## src/rtl/pipeline_scoreboard.sv

```systemverilog
// Hazard/bypass controller for the in-order integer pipeline: tracks each issued
// instruction through STAGES post-decode stages and derives stall, bypass and write-back.
module pipeline_scoreboard #(
  parameter int unsigned STAGES = 4,
  parameter int unsigned AW     = 5,
  parameter int unsigned SW     = $clog2(STAGES),
  parameter int unsigned BW     = $clog2(STAGES + 1),
  parameter int unsigned CW     = 16
) (
  input  logic          clk,
  input  logic          reset,
  input  logic          dec_valid,
  input  logic          dec_kill,
  input  logic          cmiss_stall,
  input  logic [AW-1:0] dec_rs1_addr,
  input  logic          dec_rs1_oen,
  input  logic [AW-1:0] dec_rs2_addr,
  input  logic          dec_rs2_oen,
  input  logic [AW-1:0] dec_wb_addr,
  input  logic          dec_rf_wen,
  input  logic [SW-1:0] dec_ready_stage,
  input  logic          dec_is_csr,
  output logic          dec_stall,
  output logic [BW-1:0] rs1_byp_sel,
  output logic [BW-1:0] rs2_byp_sel,
  output logic          wb_wen,
  output logic [AW-1:0] wb_addr,
  output logic          busy,
  output logic [CW-1:0] stall_cnt
);

  typedef struct packed {
    logic          valid;
    logic          rf_wen;
    logic [AW-1:0] wbaddr;
    logic [SW-1:0] ready_stage;
    logic          is_csr;
  } stage_t;

  stage_t        stg [STAGES];
  stage_t        dec_entry;
  logic [SW-1:0] rdy_clamped;
  logic          any_valid;
  logic          ser_haz;
  logic          rs1_haz;
  logic          rs2_haz;

  // Youngest (lowest-index) matching writer wins; it bypasses only once its
  // result-ready stage has been reached, otherwise the operand is a hazard.
  function automatic void resolve(input  logic [AW-1:0] addr,
                                  input  logic          oen,
                                  output logic [BW-1:0] sel,
                                  output logic          haz);
    logic          found;
    logic [SW-1:0] k;
    found = 1'b0;
    k     = '0;
    sel   = '0;
    haz   = 1'b0;
    for (int unsigned i = 0; i < STAGES; i++) begin
      if (!found && stg[i].valid && stg[i].rf_wen && (stg[i].wbaddr == addr)) begin
        found = 1'b1;
        k     = SW'(i);
      end
    end
    if (found && oen && (addr != '0)) begin
      if (k >= stg[k].ready_stage) sel = BW'(k) + BW'(1);
      else                         haz = 1'b1;
    end
  endfunction

  always_comb begin
    any_valid = 1'b0;
    ser_haz   = 1'b0;
    for (int unsigned i = 0; i < STAGES; i++) begin
      any_valid = any_valid | stg[i].valid;
      ser_haz   = ser_haz | (stg[i].valid & stg[i].is_csr);
    end
    ser_haz = ser_haz | (dec_is_csr & any_valid);

    resolve(dec_rs1_addr, dec_rs1_oen, rs1_byp_sel, rs1_haz);
    resolve(dec_rs2_addr, dec_rs2_oen, rs2_byp_sel, rs2_haz);

    busy      = any_valid;
    dec_stall = dec_valid & ~dec_kill & (rs1_haz | rs2_haz | ser_haz);

    wb_wen  = stg[STAGES-1].valid & stg[STAGES-1].rf_wen & ~cmiss_stall
            & (stg[STAGES-1].wbaddr != '0);
    wb_addr = wb_wen ? stg[STAGES-1].wbaddr : '0;
  end

  always_comb begin
    rdy_clamped = (dec_ready_stage > SW'(STAGES - 1)) ? SW'(STAGES - 1) : dec_ready_stage;
    dec_entry.valid       = dec_valid & ~dec_kill & ~dec_stall;
    dec_entry.rf_wen      = dec_rf_wen;
    dec_entry.wbaddr      = dec_wb_addr;
    dec_entry.ready_stage = rdy_clamped;
    dec_entry.is_csr      = dec_is_csr;
  end

  always_ff @(posedge clk or negedge reset) begin
    if (!reset) begin
      for (int unsigned i = 0; i < STAGES; i++) stg[i] <= '0;
      stall_cnt <= '0;
    end else if (!cmiss_stall) begin
      for (int unsigned i = 1; i < STAGES; i++) stg[i] <= stg[i-1];
      stg[0] <= dec_entry;
      if (dec_stall && (stall_cnt != '1)) stall_cnt <= stall_cnt + CW'(1);
    end
  end

endmodule

```

## config.mk

```make
export PLATFORM = asap7
export DESIGN_NAME = pipeline_scoreboard
export DESIGN_NICKNAME = d
export VERILOG_FILES = /design/src/rtl/pipeline_scoreboard.sv
export SDC_FILE = /design/constraint.sdc
export NUM_CORES = 1
export LEC_CHECK = 0
export ABC_AREA = 1
export BUFFER_PORTS_ARGS = -buffer_cell BUFx2_ASAP7_75t_R
export CORE_MARGIN = 1.5
export CORE_UTILIZATION = 59
export CORNER = BC
export CTS_CLUSTER_SIZE = 20
export DETAILED_ROUTE_END_ITERATION = 7
export PLACE_DENSITY_LB_ADDON = 0.15
export SYNTH_ARGS = -nofsm -noshare
export SYNTH_HDL_FRONTEND = slang
export SYNTH_SLANG_ARGS = --single-unit
```

## constraint.sdc

```tcl
# times in ps, capacitances in fF
create_clock -name clk -period 760 [get_ports clk]
set_input_delay 114 -clock clk [delete_from_list [all_inputs] [get_ports clk]]
set_output_delay 114 -clock clk [all_outputs]
set_load 0.5 [all_outputs]
```

## asap7_excerpts/config.mk

```make
# Some lines of asap7/config.mk
# A value set with ?= is a default, which the design's own settings replace.
export DONT_USE_CELLS          = *x1p*_ASAP7* *xp*_ASAP7*
export DONT_USE_CELLS          += SDF* ICG*
export PLACE_DENSITY ?= 0.60
export MIN_ROUTING_LAYER       ?= M2
export MIN_CLK_ROUTING_LAYER   ?= M4
export MAX_ROUTING_LAYER       ?= M7
```

## asap7_excerpts/tech.lef

```lef
# Some lines of asap7/lef/asap7_tech_1x_201209.lef
LAYER M1
  TYPE ROUTING ;
  DIRECTION VERTICAL ;
  PITCH 0.036 ;
  WIDTH 0.018 ;
END M1
LAYER M2
  TYPE ROUTING ;
  DIRECTION HORIZONTAL ;
  WIDTH 0.018 ;
  PITCH 0.045 0.036 ;
END M2
LAYER M3
  TYPE ROUTING ;
  DIRECTION VERTICAL ;
  PITCH 0.036 ;
  WIDTH 0.018 ;
END M3
LAYER M4
  TYPE ROUTING ;
  DIRECTION HORIZONTAL ;
  PITCH 0.048 ;
  WIDTH 0.024 ;
END M4
LAYER M5
  TYPE ROUTING ;
  DIRECTION VERTICAL ;
  PITCH 0.048 ;
  WIDTH 0.024 ;
END M5
LAYER M6
  TYPE ROUTING ;
  DIRECTION HORIZONTAL ;
  PITCH 0.064 ;
  WIDTH 0.032 ;
END M6
LAYER M7
  TYPE ROUTING ;
  DIRECTION VERTICAL ;
  PITCH 0.064 ;
  WIDTH 0.032 ;
  TYPE ROUTING ;
  DIRECTION VERTICAL ;
END M7
# Some lines of asap7/lef/asap7sc7p5t_28_R_1x_220121a.lef
SITE asap7sc7p5t
  CLASS CORE ;
  SIZE 0.054 BY 0.270 ;
END asap7sc7p5t
```

## asap7_excerpts/setRC.tcl

```tcl
# Some lines of asap7/setRC.tcl
# kohm/um and fF/um, for estimates until the routed wires are extracted.
set_layer_rc -layer M2 -resistance 4.62311E-02 -capacitance 1.84542E-01
set_layer_rc -layer M3 -resistance 3.63251E-02 -capacitance 1.53955E-01
set_layer_rc -layer M4 -resistance 2.03083E-02 -capacitance 1.89434E-01
set_layer_rc -layer M5 -resistance 1.93005E-02 -capacitance 1.71593E-01
set_layer_rc -layer M6 -resistance 1.18619E-02 -capacitance 1.76146E-01
set_layer_rc -layer M7 -resistance 1.25311E-02 -capacitance 1.47030E-01
set_wire_rc -signal -resistance 3.23151E-02 -capacitance 1.73323E-01
set_wire_rc -clock -resistance 5.13971E-02 -capacitance 1.44549E-01
```

## asap7_excerpts/cells.lib

```liberty
/* Excerpt of the cell library that the flow read, with its values unchanged. Cells: for some kinds
   of gate, the type with the most instances after synthesis of the first run. Some cells of the
   worst setup path after layout of the first run are included. Some of that path's arcs have their
   delay table, with only the index points near the path's slews and loads. Further tables are
   examples, with their first few index points only. Units and nominal conditions, the same in each
   file, are given once. Other cells, attributes and tables are omitted. */
/* asap7/lib/NLDM/asap7sc7p5t_INVBUF_RVT_FF_nldm_220122.lib.gz */
library (asap7sc7p5t_INVBUF_RVT_FF_nldm_211120) {
  delay_model : table_lookup;
  capacitive_load_unit (1,ff);
  leakage_power_unit : "1pW";
  time_unit : "1ps";
  voltage_unit : "1V";
  nom_temperature : 0;
  nom_voltage : 0.77;
  operating_conditions (PVT_0P77V_0C) {
    process : 1;
    temperature : 0;
    voltage : 0.77;
  }
  lu_table_template (delay_template_7x7_x1) {
    variable_1 : input_net_transition;
    variable_2 : total_output_net_capacitance;
  }
  cell (BUFx2_ASAP7_75t_R) {
    area : 0.0729;
    pin (Y) {
      direction : output;
      function : "A";
      max_capacitance : 92.16;
      timing () {
        related_pin : "A";
        timing_sense : positive_unate;
        timing_type : combinational;
        cell_fall (delay_template_7x7_x1) {
          index_1 ("5, 10");
          index_2 ("5.76, 11.52");
          values ( \
            "19.421, 26.363", \
            "21.0313, 27.9712" \
          );
        }
      }
    }
    pin (A) {
      direction : input;
      capacitance : 0.577042;
    }
  }
  cell (INVx1_ASAP7_75t_R) {
    area : 0.04374;
    leakage_power () {
      value : 32.6162;
    }
    pin (Y) {
      direction : output;
      function : "!A";
      max_capacitance : 46.08;
      timing () {
        related_pin : "A";
        timing_sense : negative_unate;
        timing_type : combinational;
        cell_rise (delay_template_7x7_x1) {
          index_1 ("10, 20, 40");
          index_2 ("0.72, 1.44, 2.88");
          values ( \
            "6.61307, 8.77241, 12.5882", \
            "8.68634, 11.5546, 16.0743", \
            "11.5826, 15.3862, 21.4407" \
          );
        }
      }
    }
    pin (A) {
      direction : input;
      capacitance : 0.683716;
    }
  }
}
/* asap7/lib/NLDM/asap7sc7p5t_OA_RVT_FF_nldm_211120.lib.gz */
library (asap7sc7p5t_OA_RVT_FF_nldm_211120) {
  lu_table_template (delay_template_7x7_x1) {
    variable_1 : input_net_transition;
    variable_2 : total_output_net_capacitance;
  }
  cell (OAI21x1_ASAP7_75t_R) {
    area : 0.11664;
    pin (Y) {
      direction : output;
      function : "(!A1 * !A2) + (!B)";
      max_capacitance : 46.08;
      timing () {
        related_pin : "A2";
        timing_sense : negative_unate;
        timing_type : combinational;
        cell_rise (delay_template_7x7_x1) {
          index_1 ("10, 20, 40");
          index_2 ("0.72, 1.44, 2.88");
          values ( \
            "8.79694, 10.7015, 14.4116", \
            "10.6223, 12.7978, 16.8088", \
            "13.2696, 15.9262, 20.5735" \
          );
        }
      }
    }
    pin (A1) {
      direction : input;
      capacitance : 1.23921;
    }
    pin (A2) {
      direction : input;
      capacitance : 1.07892;
    }
    pin (B) {
      direction : input;
      capacitance : 1.37889;
    }
  }
}
/* asap7/lib/NLDM/asap7sc7p5t_SIMPLE_RVT_FF_nldm_211120.lib.gz */
library (asap7sc7p5t_SIMPLE_RVT_FF_nldm_250407) {
  lu_table_template (delay_template_7x7) {
    variable_1 : input_net_transition;
    variable_2 : total_output_net_capacitance;
  }
  power_lut_template (power_template_7x7) {
    variable_1 : input_transition_time;
    variable_2 : total_output_net_capacitance;
  }
  cell (AND3x4_ASAP7_75t_R) {
    area : 0.20412;
    pin (Y) {
      direction : output;
      function : "(A * B * C)";
      max_capacitance : 184.32;
      timing () {
        related_pin : "A";
        timing_sense : positive_unate;
        timing_type : combinational;
        cell_rise (delay_template_7x7) {
          index_1 ("80, 160");
          index_2 ("2.88, 5.76, 11.52");
          values ( \
            "32.3535, 35.3465, 40.248", \
            "38.8593, 41.9975, 46.9756" \
          );
        }
      }
    }
    pin (A) {
      direction : input;
      capacitance : 1.08526;
    }
    pin (B) {
      direction : input;
      capacitance : 1.04071;
    }
    pin (C) {
      direction : input;
      capacitance : 1.07619;
    }
  }
  cell (NAND2x1_ASAP7_75t_R) {
    area : 0.08748;
    cell_leakage_power : 73.0228;
    leakage_power () {
      value : 73.0228;
    }
    pin (Y) {
      direction : output;
      function : "(!A) + (!B)";
      max_capacitance : 46.08;
    }
    pin (A) {
      direction : input;
      capacitance : 1.07898;
    }
    pin (B) {
      direction : input;
      capacitance : 1.08055;
    }
  }
  cell (NAND2x2_ASAP7_75t_R) {
    area : 0.1458;
    pin (Y) {
      direction : output;
      function : "(!A) + (!B)";
      max_capacitance : 92.16;
      timing () {
        related_pin : "B";
        timing_sense : negative_unate;
        timing_type : combinational;
        cell_rise (delay_template_7x7) {
          index_1 ("10, 20, 40");
          index_2 ("1.44, 2.88, 5.76");
          values ( \
            "7.92297, 10.0419, 14.0515", \
            "10.1703, 12.9648, 17.418", \
            "13.4707, 17.103, 22.9483" \
          );
        }
      }
    }
    pin (A) {
      direction : input;
      capacitance : 2.09909;
    }
    pin (B) {
      direction : input;
      capacitance : 2.22176;
    }
  }
  cell (NOR2x1_ASAP7_75t_R) {
    area : 0.08748;
    cell_leakage_power : 45.8729;
    leakage_power () {
      value : 45.8729;
    }
    pin (Y) {
      direction : output;
      function : "(!A * !B)";
      max_capacitance : 46.08;
      timing () {
        related_pin : "B";
        timing_sense : negative_unate;
        timing_type : combinational;
        cell_rise (delay_template_7x7) {
          index_1 ("10, 20, 40");
          index_2 ("0.72, 1.44");
          values ( \
            "7.35075, 9.4301", \
            "9.11875, 11.9025", \
            "11.4874, 15.1058" \
          );
        }
      }
      internal_power () {
        related_pin : "B";
        rise_power (power_template_7x7) {
          index_1 ("5, 10");
          index_2 ("0.72, 1.44");
          values ( \
            "0.582777, 0.596245", \
            "0.567803, 0.578972" \
          );
        }
      }
    }
    pin (A) {
      direction : input;
      capacitance : 1.08944;
    }
    pin (B) {
      direction : input;
      capacitance : 1.10419;
    }
  }
}
/* asap7/lib/NLDM/asap7sc7p5t_SEQ_RVT_FF_nldm_220123.lib */
library (asap7sc7p5t_SEQ_RVT_FF_nldm_220123) {
  power_lut_template (passive_power_template_7x1) {
    variable_1 : input_transition_time;
  }
  cell (DFFASRHQNx1_ASAP7_75t_R) {
    area : 0.37908;
    leakage_power () {
      value : 190.671;
    }
    pin (QN) {
      direction : output;
      function : "IQN";
      max_capacitance : 46.08;
    }
    pin (CLK) {
      direction : input;
      capacitance : 0.503152;
      internal_power () {
        when : "(!D * !RESETN * !SETN * !QN)";
        rise_power (passive_power_template_7x1) {
          index_1 ("5, 10, 20");
          values ( \
            "0.3345, 0.32966, 0.324972" \
          );
        }
      }
    }
    pin (D) {
      direction : input;
      capacitance : 0.623429;
    }
    pin (RESETN) {
      direction : input;
      capacitance : 0.802909;
    }
    pin (SETN) {
      direction : input;
      capacitance : 1.16446;
    }
    ff (IQN,IQNN) {
      clear : "!SETN";
      clocked_on : "CLK";
      next_state : "!D";
      preset : "!RESETN";
    }
  }
}
```

Cells and area after synthesis of the first run, for the excerpt's cell types
- cells by type (cell ; count ; area (um^2)):
    NOR2x1 ; 58 ; 5.074
    DFFASRHQNx1 ; 54 ; 20.470
    INVx1 ; 43 ; 1.881
    NAND2x1 ; 35 ; 3.062
    OAI21x1 ; 27 ; 3.149
    NAND2x2 ; 18 ; 2.624
    BUFx2 ; 8 ; 0.583
    AND3x4 ; 1 ; 0.204
    types not in the excerpt (35) ; 218 ; 28.693
    all cells ; 462 ; 65.741

Cell delays on the worst setup path of the routed design of the first run
With extracted wires. A load is pins plus wire; the timer also models wire resistance, so a delay can differ from the table's value at that load.
- path type: input-to-output
- input arrival: 114.0 ps
- arcs (cell ; timing arc ; transitions ; wire delay to the input (ps) ; input slew (ps) ; fanout ; load (fF) ; arc delay (ps)):
    BUFx2 ; A to Y ; fall to fall ; 0.0 ; 0.1 ; 7 ; 8.19 ; 20.0
    NOR2x1 ; B to Y ; fall to rise ; 1.3 ; 25.3 ; 1 ; 1.21 ; 11.8
    NOR2x1 ; B to Y ; rise to fall ; 0.1 ; 15.3 ; 1 ; 2.39 ; 12.7
    NAND2x2 ; B to Y ; fall to rise ; 0.2 ; 17.2 ; 2 ; 3.68 ; 13.2
    NOR2x2 ; A to Y ; rise to fall ; 0.4 ; 16.8 ; 1 ; 2.43 ; 11.4
    NAND2x2 ; B to Y ; fall to rise ; 0.3 ; 13.0 ; 3 ; 5.12 ; 13.8
    NAND2x2 ; B to Y ; rise to fall ; 0.7 ; 21.8 ; 2 ; 2.48 ; 9.5
    AOI21x1 ; A2 to Y ; fall to rise ; 0.3 ; 12.4 ; 3 ; 3.51 ; 16.4
    NOR2x1 ; B to Y ; rise to fall ; 0.3 ; 27.4 ; 2 ; 2.04 ; 14.5
    INVx1 ; A to Y ; fall to rise ; 0.1 ; 17.1 ; 1 ; 1.31 ; 10.2
    AOI21x1 ; A1 to Y ; rise to fall ; 0.1 ; 12.5 ; 3 ; 2.94 ; 12.9
    OAI21x1 ; A2 to Y ; fall to rise ; 0.2 ; 18.5 ; 1 ; 0.75 ; 10.4
    BUFx3 ; A to Y ; rise to rise ; 0.1 ; 12.7 ; 18 ; 38.26 ; 42.0
    AND3x4 ; A to Y ; rise to rise ; 11.5 ; 93.1 ; 1 ; 0.62 ; 31.0
    BUFx2 ; A to Y ; rise to rise ; 0.0 ; 8.9 ; 1 ; 0.65 ; 12.7
- arrival time: 372.6 ps
- data required time: 646.0 ps
- slack: 273.4 ps

==> metrics.md, run 1 <==
| Metric | Value |
|---|---|
| Crit path cell chain | `BUFx2 -> NOR2x1 -> NOR2x1 -> NAND2x2 -> NOR2x2 -> NAND2x2 -> NAND2x2 -> AOI21x1 -> NOR2x1 -> INVx1 -> AOI21x1 -> OAI21x1 -> BUFx3 -> AND3x4 -> BUFx2` |
| Max-slew violations | `0` |
| Power Density | `~3900 mW/mm^2` |
| CP peak stage delay | `42 ps` |
| Crit path max-delay family | `simple AND/OR/NAND/NOR gates` |
| Comb power frac | `0.418` |
| Synth Flop Type | `DFFASRHQNx1` |
| GRT Total Usage | `0.0784` |
| Final WS setup | `273 ps` |
| CTS buffer count | `5` |
| CTS tree | `built` |
| Int Pwr | `0.159 mW` |
| Unique masters post-synth | `between 40 and 50` |
| Synth top area cells | `DFFASRHQNx1 31%, XOR2x2 7.8%, NOR2x1 7.7%` |
| GPL Wtd Cong | `around 0.56` |
| Pleak | `between 30 and 40 nW` |
| Worst-case register-to-register setup slack | `441 ps` |
| Post-synthesis sequential area ratio | `0.311` |
| Fillcell total | `584` |
| Worst-Margin Slew | `191 ps` |
| Critical Path Sink Type | `output pin` |
| Skew final | `6.46 ps` |
| Setup_tns | `0 ps` |
| Crit-path slowest cell | `BUFx3` |
| Setup Fix Bufs, Post-CTS | `0` |
| Synth Register Bits | `54` |
| Final period util | `0.640` |
| Cts hold-fix bufs | `0` |
| CP required | `646 ps` |
| Final setup fails | `0` |
| Reg2Reg Capture Point | `stall_cnt[6]$_DFFE_PN0P_` |
| Mapped Cells | `462` |
| Bufs on Longest Clock Path | `2` |
| ANT cells | `0` |
| # resized after CTS | `0` |
| Initial Util | `0.608` |
| Nets | `579` |
| Clock network power share | `0.175` |
| CP Launch Type | `input port` |
| Final Hold Vio Count | `0` |
| Post-synth top cells | `58 x NOR2x1, 54 x DFFASRHQNx1, 43 x INVx1, 35 x NAND2x1, 32 x XOR2x2` |
| DRC | `0` |
| Chip width | `13.6 um` |
| Finished Core Util | `0.668` |
| Worst flop-to-flop path startpoint | `stall_cnt[0]$_DFFE_PN0P_` |
| # H-tree levels | `2` |
| Post-DP HPWL | `915 um` |
| Design Power | `0.285 mW` |
| ANT nets after route | `0` |
| Root buf cell | `BUFx2` |
| Status | `completed` |
| Unrepaired setup endpoints after global routing | `false` |
| Drt wl/cell | `between 1.5 and 2 um` |
| Mapped Area | `65.7 um^2` |
| Detailed Routing Iterations Pass 1 | `3` |
| Fmax | `just over 2 GHz` |
| Synth Warn # | `1` |
| Die area | `184 um^2` |
| Max cap viols | `0` |
| Share of layout cells above drive strength 1 | `0.343` |
| Num rows | `38` |
| Cell taking the most area after synthesis | `DFFASRHQNx1` |
| Worst-case reg-to-reg path depth | `11` |
| Hold Path Stages | `1` |
| First-pass GRT wire length | `1.88 mm` |
| Die H | `13.6 um` |
| Normalized max-slew margin | `0.402` |
| Crit path kind | `in -> out` |
| Clock transition at path regs | `36 ps` |
| First DRT Iteration DRCs | `between 70 and 80` |
| Most common cell in the synthesized netlist | `NOR2x1` |
| Vias in the first global route | `3,891` |
| Min Tclk post-route | `a little under 500 ps` |
| Crit-path max FO | `18` |
| Worst-skew pair later-pin latency | `46 ps` |
| Area of the core | `roughly 110 um^2` |
| IO buf count | `55` |
| Top cell type's share of synthesized area | `0.311` |
| Flop pwr share | `0.407` |
| Vias | `3,980` |
| End point of the worst hold path | `stall_cnt[15]$_DFFE_PN0P_` |
| Syn Area/Cell | `0.142 um^2` |
| Dpl ws | `276 ps` |
| Hold Crit Start | `stall_cnt[15]$_DFFE_PN0P_` |
| WL final | `roughly 1.1 mm` |
| Switching part of the total power | `0.440` |
| Synth-to-Final Area Change | `9.76%` |
| Clock tree sinks | `between 50 and 60` |
| Buffers & Inverters on Critical Path | `4` |
| CP Data Arrival Time | `~370 ps` |
| Vias per cell | `6.32` |
| Switch Pwr | `approximately 0.13 mW` |
| Largest net degree at the start of global routing | `55` |
| Max VDD drop | `1760 uV` |
| Hold Path Class | `reg -> reg` |
| Ys async rst share | `1.00` |
| Global route total overflow | `0` |
| I/O pin count | `56` |
==> layout make-up <==
type	instances	area, um^2	share of cell area
Timing Repair Buffer	58	4.45	0.0616
Clock inverter	3	0.277	0.00384
Tie cell	54	2.36	0.0327
Multi-Input combinational cell	324	39.4	0.545
Inverter	56	2.67	0.0370
Sequential cell	54	20.5	0.284
Clock buffer	5	0.365	0.00505
Tap cell	76	2.22	0.0307
==> per-stage QoR <==
step,hold WS (ps),cell area [um^2],instances
2_1_floorplan,35.8,68.1,515
3_3_place_gp,36.9,71.3,621
3_5_place_dp,38.4,71.5,622
4_1_cts,38.6,72.2,630
5_1_grt,39.1,72.2,630
6_report,38.2,72.2,630
==> cells by family after synthesis <==
| family | after synthesis | synth area share |
|---|---|---|
| AO/OA/AOI/OAI | 84 | 0.142 |
| XOR/XNOR | 44 | 0.108 |
| buffers and inverters | 83 | 0.0894 |
| flip-flops | 54 | 0.311 |
| other | 1 | 0.000665 |
| AND/OR/NAND/NOR | 196 | 0.349 |
==> worst max-delay path by stage <==
stage,slack (ps),to,depth (start not counted),from
global route,261,dec_stall,15,dec_rs2_addr[0]
finish,273,dec_stall,15,dec_rs2_addr[0]
floorplan,331,dec_stall,14,dec_rs1_addr[4]
CTS,275,dec_stall,15,dec_rs2_addr[0]
global placement,281,dec_stall,15,dec_rs2_addr[0]
detailed placement,276,dec_stall,15,dec_rs2_addr[0]
==> metal layers <==
| metal | global-route usage | wire length, um | vias to the layer above |
|---|---|---|---|
| M1 | - | - | 1566 |
| M2 | 0.168 | 413 | 2235 |
| M3 | 0.172 | 614 | 142 |
| M4 | 0.0201 | 68 | 37 |
| M5 | 0.0177 | 37 | 0 |
| M6 | 0 | 0 | 0 |
| M7 | 0 | 0 | - |
==> power by group through the flow <==
stage                     Clock, mW  Sequential, mW  Combinational (mW)
after floorplan                   0           0.113               0.116
after detailed placement          0           0.119               0.119
final                        0.0499           0.116               0.119
after global routing         0.0532           0.117               0.124
after CTS                    0.0505           0.116               0.120
after global placement            0           0.118               0.118
==> worst register-to-register path, stage by stage, from the launching register on <==
cell	delay (ps)
DFFASRHQNx1	63
NOR2x2	15
AND2x4	17
NAND2x2	8
OR4x2	38
NOR3x2	17
AND2x2	20
AOI21x1	39
BUFx12f	33
INVx3	25
OAI21x1	18
NAND2x2	13
==> state kept, by name, indices dropped and copies added, names as in the netlist <==
signal     cells
stall_cnt     16
stg           38
==> layout by cell type (no fill, tap or decap), types with 2 or more instances in the layout <==
cell and n:
OAI21x1 27, BUFx3 2, INVx1 43, AND3x1 4
INVx3 3, OR5x1 2, OR4x1 2, XNOR2x1 3
NOR2x1 58, TIEHIx1 54, NOR3x1 6, OR2x2 3
AOI21x1 24, NAND2x1 35, AND2x2 24, XNOR2x2 9
NAND3x1 19, BUFx2 60, XOR2x2 32, NOR2x2 9
INVx5 2, NOR3x2 2, NAND2x2 18, INVx2 11
DFFASRHQNx1 54, NAND3x2 8, AO21x1 25
(Power assumes the default switching activity.)
==> run 2: changes to the inputs <==
--- a/config.mk
+++ b/config.mk
@@ -8,7 +8,7 @@
 export ABC_AREA = 1
 export BUFFER_PORTS_ARGS = -buffer_cell BUFx2_ASAP7_75t_R
 export CORE_MARGIN = 1.5
-export CORE_UTILIZATION = 59
+export CORE_UTILIZATION = 54
 export CORNER = BC
 export CTS_CLUSTER_SIZE = 20
 export DETAILED_ROUTE_END_ITERATION = 7
==> constraint.sdc (replaced) <==
# times in ps, capacitances in fF
create_clock -name clk -period 390 [get_ports clk]
set_input_delay 58.5 -clock clk [delete_from_list [all_inputs] [get_ports clk]]
set_output_delay 58.5 -clock clk [all_outputs]
set_load 0.5 [all_outputs]
==> metrics.md, run 2 (synthesis gave the netlist of run 1 again) <==
| Metric | Value |
|---|---|
| Max-slew violations | `0 (unchanged)` |
| Crit-path max FO | `5 (was 18)` |
| Skew final | `3.72 ps (was 6.46 ps)` |
| Global route total overflow | `0 (unchanged)` |
| Power Density | `7950 mW/mm^2 (was 3950 mW/mm^2)` |
| Nets | `580 (was 579)` |
| Normalized max-slew margin | `0.402 (about the same)` |
| Post-DP HPWL | `943 um (was 915 um)` |
| Share of layout cells above drive strength 1 | `0.344 (was 0.343)` |
| CTS buffer count | `5 (unchanged)` |
| Die area | `197 um^2 (was 184 um^2)` |
| Status | `completed (unchanged)` |
| Initial Util | `0.553 (was 0.608)` |
| Vias per cell | `6.43 (was 6.32)` |
| Final setup fails | `0 (unchanged)` |
| Commonest non-fill, non-tap cell in the layout | `NOR2x1 (was BUFx2)` |
| Setup_tns | `0 ps (unchanged)` |
| GR peak layer | `M2 (was M3)` |
| Final Hold Vio Count | `0 (unchanged)` |
| Worst-skew pair later-pin latency | `46 ps (about the same)` |
| First DRT Iteration DRCs | `76 (was 73)` |
| Fillcell total | `662 (was 584)` |
| Hold Path Class | `in -> reg (was reg -> reg)` |
| Root buf cell | `BUFx4 (was BUFx2)` |
| Drt wl/cell | `1.88 um (was 1.80 um)` |
| CP Launch Type | `register (was input port)` |
| Final WS setup | `38.9 ps (was 273 ps)` |
| Reg2Reg Capture Point | `stall_cnt[6]$_DFFE_PN0P_ (unchanged)` |
| Worst-case register-to-register setup slack | `85 ps (was 441 ps)` |
| Largest regs | `stg (38), stall_cnt (16) (unchanged)` |
| Largest net degree at the start of global routing | `55 (unchanged)` |
| Largest register FFs | `38 (unchanged)` |
| WL final | `1.19 mm (was 1.13 mm)` |
| Worst flop-to-flop path startpoint | `stg[3]$_DFFE_PN0N_ (was stall_cnt[0]$_DFFE_PN0P_)` |
| Min Tclk post-route | `about 350 ps` |
| Bufs on Longest Clock Path | `2 (unchanged)` |
| Critical Path Sink Type | `output pin (unchanged)` |
| Synth-to-Final Area Change | `10.1% (was 9.76%)` |
| Clock tree sinks | `54 (unchanged)` |
| DRC | `0 (unchanged)` |
| Dpl ws | `69.1 ps (was 276 ps)` |
| IO buf count | `55 (unchanged)` |
| Routing usage on M2 | `0.185 (was 0.168)` |
| Crit path kind | `reg -> out (was in -> out)` |
| Clock transition at path regs | `24 ps (was 36 ps)` |
| M4 Use GR | `0.0185 (was 0.0201)` |
| CP required | `332 ps (was 646 ps)` |
| GPL Wtd Cong | `0.535 (was 0.563)` |
| Die H | `14.0 um (was 13.6 um)` |
| Critical path endpoint | `dec_stall (unchanged)` |
| Setup Fix Bufs, Post-CTS | `0 (unchanged)` |
| Critical Path Start | `stg[16]$_DFFE_PN0N_ (was dec_rs2_addr[0])` |
| Fmax | `approximately 2.8 GHz` |
| I/O pin count | `56 (unchanged)` |
| First-pass GRT wire length | `1.94 mm (was 1.88 mm)` |
| Unrepaired setup endpoints after global routing | `false (unchanged)` |
| Cts hold-fix bufs | `0 (unchanged)` |
| Max VDD drop | `3660 uV (was 1760 uV)` |
| Final period util | `0.900` |
| GRT Total Usage | `0.0760 (was 0.0784)` |
| Num rows | `40 (was 38)` |
| Chip width | `14.0 um (was 13.6 um)` |
| Vias | `4,086 (was 3,980)` |
| Final cell count without fillers | `635 (was 630)` |
| Worst-case reg-to-reg path depth | `14 (was 11)` |
| Grt M3 use | `0.149 (was 0.172)` |
| Worst-Margin Slew | `191 ps (about the same)` |
| # H-tree levels | `2 (unchanged)` |
| ANT cells | `0 (unchanged)` |
| Detailed Routing Iterations Pass 1 | `2 (was 3)` |
| Most frequent cells in the layout | `58 x NOR2x1, 56 x BUFx2, 54 x DFFASRHQNx1, 54 x TIEHIx1, 43 x INVx1 (was 60 x BUFx2, 58 x NOR2x1, 54 x DFFASRHQNx1, 54 x TIEHIx1, 43 x INVx1)` |
| Inst Count DP | `627 (was 622)` |
| Biggest register | `stg (unchanged)` |
| ANT nets after route | `0 (unchanged)` |
| CTS tree | `built (unchanged)` |
| Vias in the first global route | `3,811 (was 3,891)` |
| Pleak | `39.0 nW (was 38.9 nW)` |
| CP Data Arrival Time | `293 ps (was 373 ps)` |
| # resized after CTS | `0 (unchanged)` |
| Max cap viols | `0 (unchanged)` |
| Area of the core | `119 um^2 (was 108 um^2)` |
## run 2: cell count changes in the layout (fill, tap and decap cells not counted), sizes merged
cell	change
BUF	+3
INV	-2
## run 2: layout make-up
type	count	area (um^2)	area share
Tap cell	80	2.33	0.0322
Multi-Input combinational cell	324	39.4	0.543
Sequential cell	54	20.5	0.283
Tie cell	54	2.36	0.0326
Inverter	56	2.67	0.0369
Clock inverter	1	0.102	0.00141
Timing Repair Buffer	59	4.36	0.0602
Clock buffer	7	0.758	0.0105
## run 2: where the power goes
part / switching [mW] / leakage [nW] / internal [mW]
registers: 0.0381 / 6.09 / 0.187
clock network: 0.0699 / 0.658 / 0.0481
logic: 0.134 / 32.2 / 0.0985
total: 0.242 / 39.0 / 0.334
## run 2: metal layers
metal  wire length [um]  vias to the layer above
M1                    -                     1567
M2                  471                     2303
M3                  591                      177
M4                   96                       39
M5                   33                        0
M6                    0                        0
M7                    0                        -
## run 2: per-stage QoR
| step | cell area (um^2) | utilization | hold slack [ps] | total power, mW |
|---|---|---|---|---|
| after detailed placement | 71.5 | 0.601 | 37.5 | 0.465 |
| after global routing | 72.4 | 0.609 | 19.7 | 0.599 |
| final | 72.4 | 0.609 | 21.6 | 0.576 |
| after CTS | 72.4 | 0.609 | 21.5 | 0.580 |
| after floorplan | 68.1 | - | 35.8 | 0.446 |
| after global placement | 71.5 | 0.601 | 37.3 | 0.462 |
## run 2: how the worst min path moves through the flow
stage / from / to / cells after the start
detailed placement: stall_cnt[15]$_DFFE_PN0P_ / stall_cnt[15]$_DFFE_PN0P_ / 1
finish: dec_wb_addr[4] / stg[37]$_DFFE_PN0N_ / 2
CTS: dec_rf_wen / stg[38]$_DFFE_PN0N_ / 2
global placement: stall_cnt[15]$_DFFE_PN0P_ / stall_cnt[15]$_DFFE_PN0P_ / 1
global route: dec_wb_addr[2] / stg[35]$_DFFE_PN0N_ / 2
floorplan: stall_cnt[15]$_DFFE_PN0P_ / stall_cnt[15]$_DFFE_PN0P_ / 1
## run 2: critical path, cell delays in order, from the launching register on
cell	delay, ps
DFFASRHQNx1	62
XOR2x2	31
NAND2x2	13
NOR2x2	11
NAND2x2	13
NAND2x2	9
AOI21x1	17
NOR2x1	15
INVx1	10
AOI21x1	12
OAI21x1	16
AND3x4	22
BUFx2	12
==> run 3: changes to the inputs <==
--- a/config.mk
+++ b/config.mk
@@ -12,7 +12,8 @@
 export CORNER = BC
 export CTS_CLUSTER_SIZE = 20
 export DETAILED_ROUTE_END_ITERATION = 7
-export PLACE_DENSITY_LB_ADDON = 0.15
+export PLACE_DENSITY = 0.81
+export SLEW_MARGIN = 20
 export SYNTH_ARGS = -nofsm -noshare
 export SYNTH_HDL_FRONTEND = slang
 export SYNTH_SLANG_ARGS = --single-unit
==> metrics.md, run 3 (synthesis gave the netlist of run 1 again) <==
| Metric | Value |
|---|---|
| Status | `completed (unchanged)` |
| GPL Wtd Cong | `0.533 (was 0.535)` |
| WL final | `1.18 mm (was 1.19 mm)` |
| DRC | `0 (unchanged)` |
| Chip width | `14.0 um (unchanged)` |
| I/O pin count | `56 (unchanged)` |
| Max cap viols | `0 (unchanged)` |
| Worst flop-to-flop path startpoint | `stg[16]$_DFFE_PN0N_ (was stg[3]$_DFFE_PN0N_)` |
| Bufs on Longest Clock Path | `2 (unchanged)` |
| Share of layout cells above drive strength 1 | `0.344 (unchanged)` |
| Final setup fails | `0 (unchanged)` |
| CTS tree | `built (unchanged)` |
| Nets | `580 (unchanged)` |
| Clock tree sinks | `54 (unchanged)` |
| Hold Crit Start | `dec_wb_addr[0] (was dec_wb_addr[4])` |
| Die area | `197 um^2 (unchanged)` |
| Crit-path max FO | `5 (unchanged)` |
| Crit path cell chain | `XOR2x2 -> NAND2x2 -> NOR2x2 -> NAND2x2 -> NAND2x2 -> AOI21x1 -> NOR2x1 -> INVx1 -> AOI21x1 -> OAI21x1 -> AND3x4 -> BUFx2 (unchanged)` |
| Worst-Margin Slew | `206 ps (was 191 ps)` |
| Num rows | `40 (unchanged)` |
| Worst-skew pair later-pin latency | `46 ps (about the same)` |
| Reg2Reg Capture Point | `stall_cnt[10]$_DFFE_PN0P_ (was stall_cnt[6]$_DFFE_PN0P_)` |
| Synth-to-Final Area Change | `10.2% (was 10.1%)` |
| Crit path max-delay family | `simple AND/OR/NAND/NOR gates (unchanged)` |
| Biggest register | `stg (unchanged)` |
| Most frequent cells in the layout | `58 x NOR2x1, 55 x BUFx2, 54 x DFFASRHQNx1, 54 x TIEHIx1, 43 x INVx1 (was 58 x NOR2x1, 56 x BUFx2, 54 x DFFASRHQNx1, 54 x TIEHIx1, 43 x INVx1)` |
| Setup_tns | `0 ps (unchanged)` |
| Largest regs | `stg (38), stall_cnt (16) (unchanged)` |
| Worst-case reg-to-reg path depth | `13 (was 14)` |
| Commonest non-fill, non-tap cell in the layout | `NOR2x1 (unchanged)` |
| Hold Path Stages | `2 (unchanged)` |
| Detailed Routing Iterations Pass 1 | `4 (was 2)` |
| # resized after CTS | `0 (unchanged)` |
| Clock transition at path regs | `23 ps (was 24 ps)` |
| Root buf cell | `BUFx4 (unchanged)` |
| Pleak | `39.0 nW (about the same)` |
| Vias | `4,106 (was 4,086)` |
| Cts hold-fix bufs | `0 (unchanged)` |
| First DRT Iteration DRCs | `84 (was 76)` |
| CP Data Arrival Time | `294 ps (was 293 ps)` |
| Max VDD drop | `4280 uV (was 3660 uV)` |
| Largest register FFs | `38 (unchanged)` |
| Power Density | `8010 mW/mm^2 (was 7950 mW/mm^2)` |
| Area of the core | `119 um^2 (unchanged)` |
| Hold Path Class | `in -> reg (unchanged)` |
| Crit-path slowest cell | `DFFASRHQNx1 (unchanged)` |
| Setup Fix Bufs, Post-CTS | `0 (unchanged)` |
| Post-DP HPWL | `952 um (was 943 um)` |
| Area after DPL | `71.5 um^2 (unchanged)` |
| GRT Total Usage | `0.0744 (was 0.0760)` |
| Final period util | `0.904 (was 0.900)` |
| CP required | `332 ps (about the same)` |
| Min Tclk post-route | `353 ps (was 351 ps)` |
| Unrepaired setup endpoints after global routing | `false (unchanged)` |
| ANT nets after route | `0 (unchanged)` |
| Design Power | `0.580 mW (was 0.576 mW)` |
| IO buf count | `55 (unchanged)` |
| Normalized max-slew margin | `0.357 (was 0.402)` |
| Initial Util | `0.553 (unchanged)` |
| ANT cells | `0 (unchanged)` |
| # H-tree levels | `2 (unchanged)` |
| Die H | `14.0 um (unchanged)` |
| First-pass GRT wire length | `1.92 mm (was 1.94 mm)` |
| Vias per cell | `6.47 (was 6.43)` |
| Largest net degree at the start of global routing | `55 (unchanged)` |
| Crit path kind | `reg -> out (unchanged)` |
| CP peak stage delay | `64 ps (was 62 ps)` |
| Worst-case register-to-register setup slack | `82 ps (was 85 ps)` |
| Max-slew violations | `0 (unchanged)` |
| Vias in the first global route | `3,919 (was 3,811)` |
| Buffers & Inverters on Critical Path | `2 (unchanged)` |
| CTS buffer count | `5 (unchanged)` |
| CP Launch Type | `register (unchanged)` |
| Final Hold Vio Count | `0 (unchanged)` |
| Drt wl/cell | `1.86 um (was 1.88 um)` |
| CP most frequent cell | `NAND2x2 (unchanged)` |
| Global route total overflow | `0 (unchanged)` |
| Post-route cell area | `72.5 um^2 (was 72.4 um^2)` |
| Critical Path Start | `stg[16]$_DFFE_PN0N_ (unchanged)` |
| Skew final | `4.34 ps (was 3.72 ps)` |
| Fmax | `2.84 GHz (was 2.85 GHz)` |
| End point of the worst hold path | `stg[33]$_DFFE_PN0N_ (was stg[37]$_DFFE_PN0N_)` |
| Critical Path Sink Type | `output pin (unchanged)` |
-- run 3: area by class of cell --
cell class                 count  area (um^2)
fill                         617         46.5
sequential                    54         20.5
clock inverter                 2        0.175
multi-input combinational    324         39.4
tie                           54         2.36
tap                           80         2.33
inverter                      56         2.67
timing repair buffer          59         4.36
clock buffer                   6        0.744
-- run 3: how the worst max path moves through the flow --
stage / to / slack (ps) / cells after the start
5_1_grt: dec_stall / 28 / 12
4_1_cts: dec_stall / 38 / 12
3_5_place_dp: stall_cnt[6]$_DFFE_PN0P_ / 75 / 15
6_report: dec_stall / 37 / 12
3_3_place_gp: stall_cnt[6]$_DFFE_PN0P_ / 80 / 13
2_1_floorplan: dec_stall / 72 / 14
-- run 3: metal layers --
layer	vias up	GRT usage	wire [um]
M1	1569	-	-
M2	2282	0.176	456
M3	217	0.148	579
M4	38	0.0195	114
M5	0	0.0186	32
M6	0	0	0
M7	-	0	0
-- run 3: through the flow --
step | std cells | setup WS (ps) | hold WS (ps) | utilization
2_1_floorplan | 515 | 72.1 | 35.8 | -
3_3_place_gp | 627 | 79.8 | 37.0 | 0.601
3_5_place_dp | 627 | 74.9 | 37.5 | 0.601
4_1_cts | 635 | 38.5 | 21.5 | 0.609
5_1_grt | 635 | 28.1 | 20.1 | 0.609
6_report | 635 | 37.4 | 22.0 | 0.609
-- run 3: worst register-to-register path, stage by stage (launching register included) --
cell and delay (ps):
DFFASRHQNx1 64, XOR2x2 33, NAND2x2 13, NOR2x2 12, NAND2x2 14, NAND2x2 10
AOI21x1 17, NOR2x1 15, INVx1 11, AOI21x1 13, OAI21x1 14, BUFx3 39
NAND3x2 31, NAND2x2 10
-- run 3: power breakdown --
group	switching [mW]	total, mW	internal, mW	leakage (nW)
clock	0.0693	0.121	0.0519	0.739
sequential	0.0398	0.227	0.187	6.09
combinational	0.134	0.232	0.0986	32.2
total	0.243	0.580	0.338	39.0
